### src/rtl/onebyfour_tdm_demultiplexer_pkg.sv
// Shared definitions for the 1:4 TDM demultiplexer: FSM encoding and slot numbering.
package onebyfour_tdm_demultiplexer_pkg;

    typedef enum logic {
        HUNT   = 1'b0,
        LOCKED = 1'b1
    } state_t;

    localparam logic [1:0] SLOT_A = 2'd0;
    localparam logic [1:0] SLOT_B = 2'd1;
    localparam logic [1:0] SLOT_C = 2'd2;
    localparam logic [1:0] SLOT_D = 2'd3;

endpackage

### src/rtl/onebyfour_demux_decoder.sv
// 2-to-4 one-hot decoder with enable; all zeros when disabled.
module onebyfour_demux_decoder (
    input  logic [1:0] sel,
    input  logic       en,
    output logic [3:0] onehot
);

    always_comb begin
        onehot = 4'b0000;
        if (en) begin
            onehot[sel] = 1'b1;
        end
    end

endmodule

### src/rtl/onebyfour_tdm_demultiplexer.sv
// Splits a TDM word stream into four registered channels, aligned by start-of-frame,
// with update strobes, frame completion and resync error pulses.
module onebyfour_tdm_demultiplexer
    import onebyfour_tdm_demultiplexer_pkg::*;
#(
    parameter int unsigned WIDTH = 8
) (
    input  logic             clk,
    input  logic             rst,
    input  logic [WIDTH-1:0] din,
    input  logic             din_valid,
    input  logic             sof,
    output logic [WIDTH-1:0] A,
    output logic [WIDTH-1:0] B,
    output logic [WIDTH-1:0] C,
    output logic [WIDTH-1:0] D,
    output logic [3:0]       vld,
    output logic [1:0]       slot,
    output logic             locked,
    output logic             frame_done,
    output logic             sync_err
);

    state_t     state;
    logic       write_en;
    logic       resync;
    logic [1:0] wr_slot;
    logic [3:0] wr_onehot;

    // sof always forces slot A; without lock only sof-marked words are taken.
    always_comb begin
        write_en = din_valid && (sof || (state == LOCKED));
        wr_slot  = sof ? SLOT_A : slot;
        resync   = din_valid && sof && (state == LOCKED) && (slot != SLOT_A);
    end

    onebyfour_demux_decoder u_decoder (
        .sel    (wr_slot),
        .en     (write_en),
        .onehot (wr_onehot)
    );

    always_ff @(posedge clk) begin
        if (rst) begin
            state      <= HUNT;
            slot       <= SLOT_A;
            A          <= '0;
            B          <= '0;
            C          <= '0;
            D          <= '0;
            vld        <= 4'b0000;
            frame_done <= 1'b0;
            sync_err   <= 1'b0;
        end else begin
            vld        <= wr_onehot;
            frame_done <= write_en && (wr_slot == SLOT_D);
            sync_err   <= resync;
            if (write_en) begin
                state <= LOCKED;
                slot  <= wr_slot + 2'd1;
            end
            if (wr_onehot[0]) A <= din;
            if (wr_onehot[1]) B <= din;
            if (wr_onehot[2]) C <= din;
            if (wr_onehot[3]) D <= din;
        end
    end

    assign locked = (state == LOCKED);

endmodule

### config.mk
export PLATFORM = asap7
export DESIGN_NAME = onebyfour_tdm_demultiplexer
export DESIGN_NICKNAME = d
export VERILOG_FILES = /design/src/rtl/onebyfour_tdm_demultiplexer_pkg.sv /design/src/rtl/onebyfour_demux_decoder.sv /design/src/rtl/onebyfour_tdm_demultiplexer.sv
export SDC_FILE = /design/constraint.sdc
export NUM_CORES = 1
export LEC_CHECK = 0
export ABC_AREA = 1
export BUFFER_PORTS_ARGS = -buffer_cell BUFx2_ASAP7_75t_R
export CORE_MARGIN = 1
export CORE_UTILIZATION = 55
export CORNER = BC
export DETAILED_ROUTE_END_ITERATION = 7
export PLACE_DENSITY = 0.81
export RECOVER_POWER = 50
export SYNTH_ARGS = -nofsm -noshare
export SYNTH_HDL_FRONTEND = slang
export SYNTH_SLANG_ARGS = --single-unit
### constraint.sdc
# times in ps, capacitances in fF
create_clock -name clk -period 280 [get_ports clk]
set_input_delay 42 -clock clk [delete_from_list [all_inputs] [get_ports clk]]
set_output_delay 42 -clock clk [all_outputs]
set_load 0.5 [all_outputs]
Word-level counts from Yosys, hierarchy flattened
Index checks and enable logic that the tools add are counted.
- bits in registers: 41
- input port bits: 12
- output and inout port bits: 41
- word-level logic and storage cells: 25
- add/subtract/negate cells: 1
- $lt $le $gt $ge: 2
- equality and inequality tests: 1
- mux-type cells: 4
- reduce and logical (&&, ||, !) cells: 8
- operators with widths (cell ; number):
    logical AND 1 bit ; 6
    two-way mux 4 bit ; 1
    < comparator 2 x 3 -> 1 bit, second input constant ; 1
    adder 2 x 1 -> 2 bit, second input constant ; 1
    demux 1 bit (select 2 bit) ; 1
    == test 2 bit, second input constant ; 1
    >= comparator 2 x 1 -> 1 bit, second input constant ; 1
    two-way mux 2 bit ; 1
    nonzero test 2 bit ; 1
    logical OR 1 bit ; 1
    two-way mux 1 bit ; 1

Logic depth before layout (Yosys ltp)
Gate-level depths: netlist of run 1.
- depth after elaboration: 6
- mapped depth: 6
- depth with buffers taken out: 5

Cells and area by module
From an unflattened synthesis of run 1, not the netlist that was laid out.
- cells, all modules: 192
- area, all modules: 24.480 um^2
- modules (own cells, without submodules) (module ; times used ; cells each ; area an instance (um^2) ; sequential area each (um^2)):
    onebyfour_tdm_demultiplexer ; 1 ; 184 ; 23.795 ; 11.956
    onebyfour_demux_decoder ; 1 ; 8 ; 0.685 ; 0.000

Worst setup path before layout of run 1
Ideal clock, no wire load.
- path kind: input -> register
- start point: in sof
- end point: reg slot[0]
- library setup time: 15.0 ps
- data arrival time: 121.4 ps
- data required time: 265.0 ps
- setup slack: 143.5 ps
- stages: 6
- path buffers: 2
- cell sequence: BUFx12f INVx2 AOI21x1 BUFx6f AOI21x1 OA21x2
- longest elaborated chain between the ends: 2
- elaborated cells on any way between the ends: 4
- classes of those cells: 1 x add/sub; 1 x mux; 2 x reduce/logical
- ends and longest elaborated chain (element ; RTL line ; RTL):
    start: declaration ; onebyfour_tdm_demultiplexer.sv:12 ; input logic sof,
    two-way mux 2 bit or logical OR 1 bit (tied branches) ; onebyfour_tdm_demultiplexer.sv:33, onebyfour_tdm_demultiplexer.sv:32 ;
    adder 2 x 1 -> 2 bit or logical AND 1 bit (tied branches) ; onebyfour_tdm_demultiplexer.sv:60, onebyfour_tdm_demultiplexer.sv:32 ;
    end signal: assignment ; onebyfour_tdm_demultiplexer.sv:60 ; slot <= wr_slot + 2'd1;
    end: declaration ; onebyfour_tdm_demultiplexer.sv:18 ; output logic [1:0] slot,
Parallel ways exist; a longest one is shown, timed or not.
A chain may end at the register's enable or synchronous reset.

Final worst setup path of run 1
- start point: reg slot[1]
- end point: reg A[6]
- longest elaborated chain between the ends: 6
- elaborated cells on any way between the ends: 7
- classes of those cells: 2 x order compare; 4 x mux; 1 x reduce/logical
- ends and longest elaborated chain (element ; RTL line ; RTL):
    two-way mux 2 bit (*) ; onebyfour_tdm_demultiplexer.sv:33 ; wr_slot = sof ? SLOT_A : slot;
    < comparator 2 x 3 -> 1 bit (implied by the code) or >= comparator 2 x 1 -> 1 bit (tied branches) ; onebyfour_demux_decoder.sv:11 ; onehot[sel] = 1'b1;
    logical AND 1 bit (implied by the code) ; onebyfour_demux_decoder.sv:11 ;
    two-way mux 1 bit (implied by the code) ; onebyfour_demux_decoder.sv:11 ;
    demux 1 bit (select 2 bit) (*) ; onebyfour_demux_decoder.sv:11 ;
    two-way mux 4 bit (*) ; onebyfour_demux_decoder.sv:10 ; if (en) begin
    end signal: assignment ; onebyfour_tdm_demultiplexer.sv:62 ; if (wr_onehot[0]) A <= din;
    end: declaration ; onebyfour_tdm_demultiplexer.sv:13 ; output logic [WIDTH-1:0] A,
Every way passes the cells marked *; elsewhere a longest branch is shown, timed or not.

==> results of run 1 <==
## area by class of cell
type                            count  area (sq um)  share of cell area, %
Inverter                           43         1.968                  5.637
Multi-Input combinational cell    120         15.08                  43.17
Clock buffer                        7        0.5978                  1.712
Sequential cell                    40         11.66                  33.40
Timing Repair Buffer               55         4.039                  11.57
Tap cell                           54         1.575                  4.509
## cells by family (layout without fill, tap and decap cells)
group | count (synthesis) | count (layout) | synth area share (%)
compound gates | 73 | 73 | 27.56
flops | 40 | 40 | 37.95
simple gates | 47 | 47 | 21.49
buf+inv | 59 | 105 | 13.00
## worst paths after layout
kind | startpoint | end | slack (ps) | cells after the start
worst max-delay path | slot[1]$_SDFFE_PP0P_ | A[6]$_SDFFE_PP0P_ | 87 | 4
worst min-delay path | din[3] | A[3]$_SDFFE_PP0P_ | 26 | 3
worst max register to register | slot[1]$_SDFFE_PP0P_ | A[6]$_SDFFE_PP0P_ | 87 | 4
worst min register to register | D[4]$_SDFFE_PP0P_ | D[4]$_SDFFE_PP0P_ | 44 | 3
## per-stage QoR
stage	area, sq um	hold slack [ps]	setup WS, ps	util [%]
6_report	34.92	25.85	87.47	64.75
2_1_floorplan	30.73	42.68	143.5	-
5_1_grt	34.92	24.48	79.92	64.75
4_1_cts	34.93	25.34	88.13	64.77
3_5_place_dp	34.34	43.45	79.65	63.67
3_3_place_gp	34.34	43.10	81.96	63.67
## critical path: stages, from the launching register on
cell,delay [ps]
DFFHQNx1,72
AOI21x1,51
NOR2x2,32
NAND2x1,13
AOI21x1,10
## registers in the layout, summed over array words and instances, names as in the netlist
register,flops
A,8
B,8
C,8
D,8
locked,1
slot,2
sync_err,1
vld,4
## placed cells by master (no fill, tap or decap)
cell type  synthesis  layout
NAND2x2            1       1
AND2x2             1       1
INVx1             39      39
NAND2x1           11      11
OA21x2             3       3
INVx2              2       2
NOR3x2             3       3
AOI21x1           37      37
INVx3              2       2
NOR2x2             1       1
BUFx3              0       2
BUFx2              5      58
AND3x1             2       2
NAND3x1           24      24
OAI21x1           33      33
DFFHQNx1          40      40
BUFx4f             2       2
NOR2x1             3       3
AND4x1             1       1
## per-layer routing
metal	GRT usage (%)	vias up	part of all wire [%]
M1	-	789	-
M2	16.13	1022	37
M3	14.37	103	47
M4	2.960	37	11
M5	3.432	0	5.0
M6	0	0	0
M7	0	-	0
## power groups by stage
stage	clock (mW)	combinational (mW)	sequential (mW)
floorplan	0	0.0573	0.231
detailed placement	0	0.0627	0.234
global placement	0	0.0625	0.234
global route	0.117	0.0654	0.226
finish	0.110	0.0622	0.225
CTS	0.112	0.0629	0.225
==> run summary, run 1 <==
Sequential Power Share: 56.6%
#FFs+latches synth: 40
slew of the pin with the lowest slew margin: 146.0 ps
PwrDens: 11400 nW/um^2
ys flop type: DFFHQNx1
Synth Instances: 219
Rows: 27
Routability Congestion: 0.4906
fin cells: 319
crit-path max FO: 9
Num CTS Buffers: 5
die height: 9.475 um
Port Buffer Count: 52
Post-DP HPWL: 385.5 um
Final Max Slew Viols: 0
Critical Path End Type: flop
area delta synth->final: 13.61%
DRT iter0 DRCs: 39
Post-CTS Setup Inserts: 0
routed wire length: 515 um
clk sinks: 40
top area cells in the synthesized netlist: DFFHQNx1 38%, AOI21x1 14%, NAND3x1 13%
CP required: 306 ps
final net count: 277
CTS tree: done
proportion of layout cells with a drive suffix above 1: 28.30%
Clock Skews: 3.150 ps
final hold vios: 0
max_slew headroom: 54.39%
Longest Clk Path Bufs: 2
clock root buffer master: BUFx2
largest area contributor in the netlist: DFFHQNx1
Die W: 9.475 um
vias in the first global route: 1850
synth warn: 1
Final ANT Viol Nets: 0
Placed Cells: 312
Comb pwr share: 15.6%
Total Die Area: 89.78 sq um
post-synth cell types: 20
top-count cell post-synth: DFFHQNx1
M2 wire length: 190 um
Synth Cell Area: 30.74 sq um
Starting Density: 56.99%
status: finished clean
post-CTS resize count: 0
first-pass GRT wire length: 841 um
Critical Path AT: 219 ps
clock network fraction of total power: 27.7%
Routed wire per std cell: 1.614 um
FILL cells: 315
RSZ-0062 raised after global routing: no
H-tree depth: 2
min-delay worst type: input pin to flop
Switch Pwr: 119.0 uW
Tot Pwr: 398.1 uW
minimum clock period: 192.5 ps
ys async rst share: 0%
Avg Cell Area, Syn: 0.1403 sq um
max_cap viols: 0
M4 WL post-DR: 56 um
sequential area share after synthesis: 37.95%
worst vdd ir: 0.002702 V
Placeable Area: 53.93 sq um
synthesized net count: 231
GRT Total Usage: 7.534%
pin count of the biggest net entering global routing: 34
post-synth top area share: 37.95%
total grt overflow: 0
switch share: 29.89%
Remaining DRCs: 0
startpoint types: flop
period utilisation layout: 68.76%
Max Fclk: 5194 MHz
leakage power: 20.46 nW
count of final setup violators: 0
Post-CTS Hold Buffers: 0
TNS Setup: 0 ps
M3 wire len: 241 um
Setup CP Type: flop to flop
diode count: 0
Pint: 279.1 uW
via count: 1951
Reg clk slew, reported paths: 26 ps
later-pin clock latency in the skew report: 38 ps
Via density: 6.116
# IOs: 53
Post-synth top cells: 40 x DFFHQNx1, 39 x INVx1, 37 x AOI21x1
total iterations of the first detailed-routing run: 2
Note: power is estimated with default switching activity, not from simulation.
==> inputs of run 2 (changes only) <==
- clock period: 280 -> 189 ps (I/O delays scaled with it)
==> run 2 against run 1 <==
  * First-iteration DRC count shrank 51%
  * Clock power grew 73%
  * Non-clock buffer count grew 5
  * Power grew 56%
  * Largest cell class unchanged
  * Count of clock-buffer cells in the layout is the same
==> run summary, run 2 (synthesis gave the netlist of run 1 again) <==
Reg clk slew, reported paths: 27 ps
period utilisation layout: 95.35%
routed wire length: 515 um
slew of the pin with the lowest slew margin: 73.01 ps
later-pin clock latency in the skew report: 39 ps
Post-DP HPWL: 396.4 um
clock root buffer master: BUFx2
commonest non-fill, non-tap cell in the layout: BUFx2
Post-DP Area: 34.89 sq um
Die W: 9.475 um
M3 wire len: 239 um
Total Die Area: 89.78 sq um
count of final setup violators: 0
Final ANT Viol Nets: 0
Setup WS post-layout: 8.791 ps
Num CTS Buffers: 5
# IOs: 53
PwrDens: 17440 nW/um^2
Port Buffer Count: 52
Routed wire per std cell: 1.585 um
Setup CP Type: flop to output port
CP required: 161 ps
FILL cells: 291
GRT Total Usage: 7.402%
leakage power: 21.20 nW
die height: 9.475 um
total iterations of the first detailed-routing run: 4
Max Fclk: 5549 MHz
Critical Path, Cell by Cell: BUFx3, INVx3, BUFx2
Critical Path End Type: output port
Critical Path AT: 152 ps
Tot Pwr: 620.5 uW
M2 wire length: 189 um
TNS Setup: 0 ps
Remaining DRCs: 0
Post-CTS Hold Buffers: 0
fin util: 65.96%
Clock Skews: 3.196 ps
clk sinks: 40
crit path max-delay cell type: DFFHQNx1
final hold vios: 0
H-tree depth: 2
pre-CTS WS: 30.08 ps
min-delay worst type: input pin to flop
Buf/Inv on CP: 3
Via density: 6.065
most frequent cells in the layout: 58 x BUFx2, 40 x DFFHQNx1, 39 x INVx1
status: finished clean
Routability Congestion: 0.4870
Longest Clk Path Bufs: 2
max_slew headroom: 77.18%
vias in the first global route: 1846
WHS: 10.74 ps
Final Max Slew Viols: 0
final net count: 282
crit-path max FO: 5
DRT iter0 DRCs: 19
M4 WL post-DR: 55 um
minimum clock period: 180.2 ps
diode count: 0
pin count of the biggest net entering global routing: 30
via count: 1971
Starting Density: 56.99%
crit-path leading delay family: flip-flops
worst vdd ir: 0.004675 V
Post-CTS Setup Inserts: 0
area delta synth->final: 15.75%
max_cap viols: 0
fin cells: 325
CTS tree: done
first-pass GRT wire length: 835 um
proportion of layout cells with a drive suffix above 1: 29.52%
total grt overflow: 0
Placeable Area: 53.93 sq um
crit-path max cell delay: 60 ps
Rows: 27
RSZ-0062 raised after global routing: no
startpoint types: flop
post-CTS resize count: 0
Placed Cells: 317
design area: 35.58 sq um
==> run 2: final timing paths <==
check                           depth (start not counted)  slack (ps)                 start                end
worst max-delay path                                    3           9  slot[1]$_SDFFE_PP0P_            slot[1]
worst min-delay path                                    3          11                din[3]  A[3]$_SDFFE_PP0P_
worst min register to register                          3          44     B[5]$_SDFFE_PP0P_  B[5]$_SDFFE_PP0P_
worst max register to register                          4          28  slot[1]$_SDFFE_PP0P_  C[6]$_SDFFE_PP0P_
==> run 2: tightest hold or removal path: stages <==
cell and delay, ps:
BUFx2 16, NAND2x1 12, AOI21x1 7
==> run 2: per-layer routing <==
metal / share of wire, % / global-route usage (%)
M3: 46 / 14.37
M7: 0 / 0
M5: 6.0 / 3.432
M2: 37 / 15.12
M6: 0 / 0
M4: 11 / 3.377
==> run 2: report_power, final <==
group / internal (mW) / leakage (nW) / switching, mW / total, mW
sequential: 0.328 / 6.57 / 0.00475 / 0.332
clock: 0.0813 / 0.538 / 0.109 / 0.190
combinational: 0.0289 / 14.1 / 0.0694 / 0.0983
total: 0.438 / 21.2 / 0.183 / 0.621
==> run 2: area by class of cell <==
type                    count  area, sq um  area share, %
clock buffers               7       0.6707          1.885
clock inverters             1      0.07290         0.2049
inverters                  43        1.968          5.533
multi-input cells         120        15.02          42.21
flip-flops and latches     40        11.66          32.79
well taps                  54        1.575          4.426
repair buffers             60        4.607          12.95
==> inputs of run 3 (changes only) <==
- RECOVER_POWER: 50 -> unset
==> run 3 against run 2 <==
  * Non-clock buffer count unchanged
  * Hold slack better by 0.12 ps
  * Clock skew about the same
  * Final cell count unchanged
  * Final area up 0.16%
  * Worst setup slack worse by 0.067 ps
  * Power about the same
==> run summary, run 3 (synthesis gave the netlist of run 1 again) <==
status: finished clean
H-tree depth: 2
routed wire length: 516 um
max_slew headroom: 77.17%
proportion of layout cells with a drive suffix above 1: 29.89%
minimum clock period: 180.3 ps
Placeable Area: 53.93 sq um
via count: 1959
area of the multi-input gates: 15.08 sq um
crit-path max cell delay: 60 ps
DRT iter0 DRCs: 13
Longest Clk Path Bufs: 2
count of final setup violators: 0
total grt overflow: 0
first-pass GRT wire length: 835 um
most frequent cells in the layout: 58 x BUFx2, 40 x DFFHQNx1, 39 x INVx1
pin count of the biggest net entering global routing: 30
register area: 11.66 sq um
Port Buffer Count: 52
post-CTS resize count: 0
total iterations of the first detailed-routing run: 2
crit path max-delay cell type: DFFHQNx1
Post-DP HPWL: 396.4 um
Clock Skews: 3.147 ps
period utilisation layout: 95.38%
Final Max Slew Viols: 0
worst vdd ir: 0.004676 V
clock root buffer master: BUFx2
Critical Path End Type: output port
die height: 9.475 um
Starting Density: 56.99%
later-pin clock latency in the skew report: 39 ps
Post-CTS Setup Inserts: 0
WHS: 10.85 ps
Routed wire per std cell: 1.588 um
startpoint types: flop
area delta synth->final: 15.94%
Via density: 6.028
Critical Path AT: 152 ps
Remaining DRCs: 0
PwrDens: 17420 nW/um^2
Critical Path, Cell by Cell: BUFx3, INVx3, BUFx2
Routability Congestion: 0.4870
Post-CTS Hold Buffers: 0
Rows: 27
max_cap viols: 0
FILL cells: 290
final net count: 282
Total Die Area: 89.78 sq um
Reg clk slew, reported paths: 27 ps
diode count: 0
crit-path max FO: 5
CTS tree: done
final hold vios: 0
slew of the pin with the lowest slew margin: 73.05 ps
GRT Total Usage: 7.402%
RSZ-0062 raised after global routing: no
TNS Setup: 0 ps
Final ANT Viol Nets: 0
Num CTS Buffers: 5
Die W: 9.475 um
vias in the first global route: 1846
Max Fclk: 5547 MHz
clk sinks: 40
# IOs: 53
Setup CP Type: flop to output port
commonest non-fill, non-tap cell in the layout: BUFx2
CP required: 161 ps
leakage power: 21.25 nW
min-delay worst type: input pin to flop
-- run 3: metrics by stage --
stage | utilization, % | worst slack [ps] | total power [mW] | std cells | area [sq um]
2_1_floorplan | - | 54.12 | 0.4278 | 219 | 30.73
3_3_place_gp | 64.69 | 30.39 | 0.4442 | 317 | 34.89
3_5_place_dp | 64.69 | 30.08 | 0.4444 | 317 | 34.89
4_1_cts | 66.07 | 8.041 | 0.6243 | 325 | 35.63
5_1_grt | 66.07 | 4.074 | 0.6365 | 325 | 35.63
6_report | 66.07 | 8.724 | 0.6208 | 325 | 35.63
-- run 3: per-layer routing --
layer | track usage [%] | wire, um
M7 | 0 | 0
M6 | 0 | 0
M5 | 3.432 | 31
M4 | 3.377 | 52
M3 | 14.37 | 240
M2 | 15.12 | 192
-- run 3: cell type report --
| type | count | share of cell area, % |
|---|---|---|
| inverters | 43 | 5.524 |
| clock buffers | 7 | 1.882 |
| repair buffers | 60 | 12.93 |
| multi-input cells | 120 | 42.31 |
| flip-flops and latches | 40 | 32.73 |
| well taps | 54 | 4.419 |
| clock inverters | 1 | 0.2046 |
-- run 3: worst paths after layout --
path | from | to | slack [ps] | cells past startpoint
setup / recovery | slot[1]$_SDFFE_PP0P_ | slot[1] | 9 | 3
setup reg to reg | slot[1]$_SDFFE_PP0P_ | C[6]$_SDFFE_PP0P_ | 28 | 4
hold reg to reg | D[5]$_SDFFE_PP0P_ | D[5]$_SDFFE_PP0P_ | 45 | 3
hold / removal | din[3] | A[3]$_SDFFE_PP0P_ | 11 | 3
-- run 3: report_power, final --
group / leakage (nW) / internal (mW) / switching, mW
clock network: 0.538 / 0.0813 / 0.108
logic: 14.1 / 0.0290 / 0.0698
registers: 6.57 / 0.328 / 0.00475
-- run 3: critical path: cells and delay by family, from the launching register on --
family                 cells  cell delay, ps
buffers and inverters      3              52
DFF                        1              60
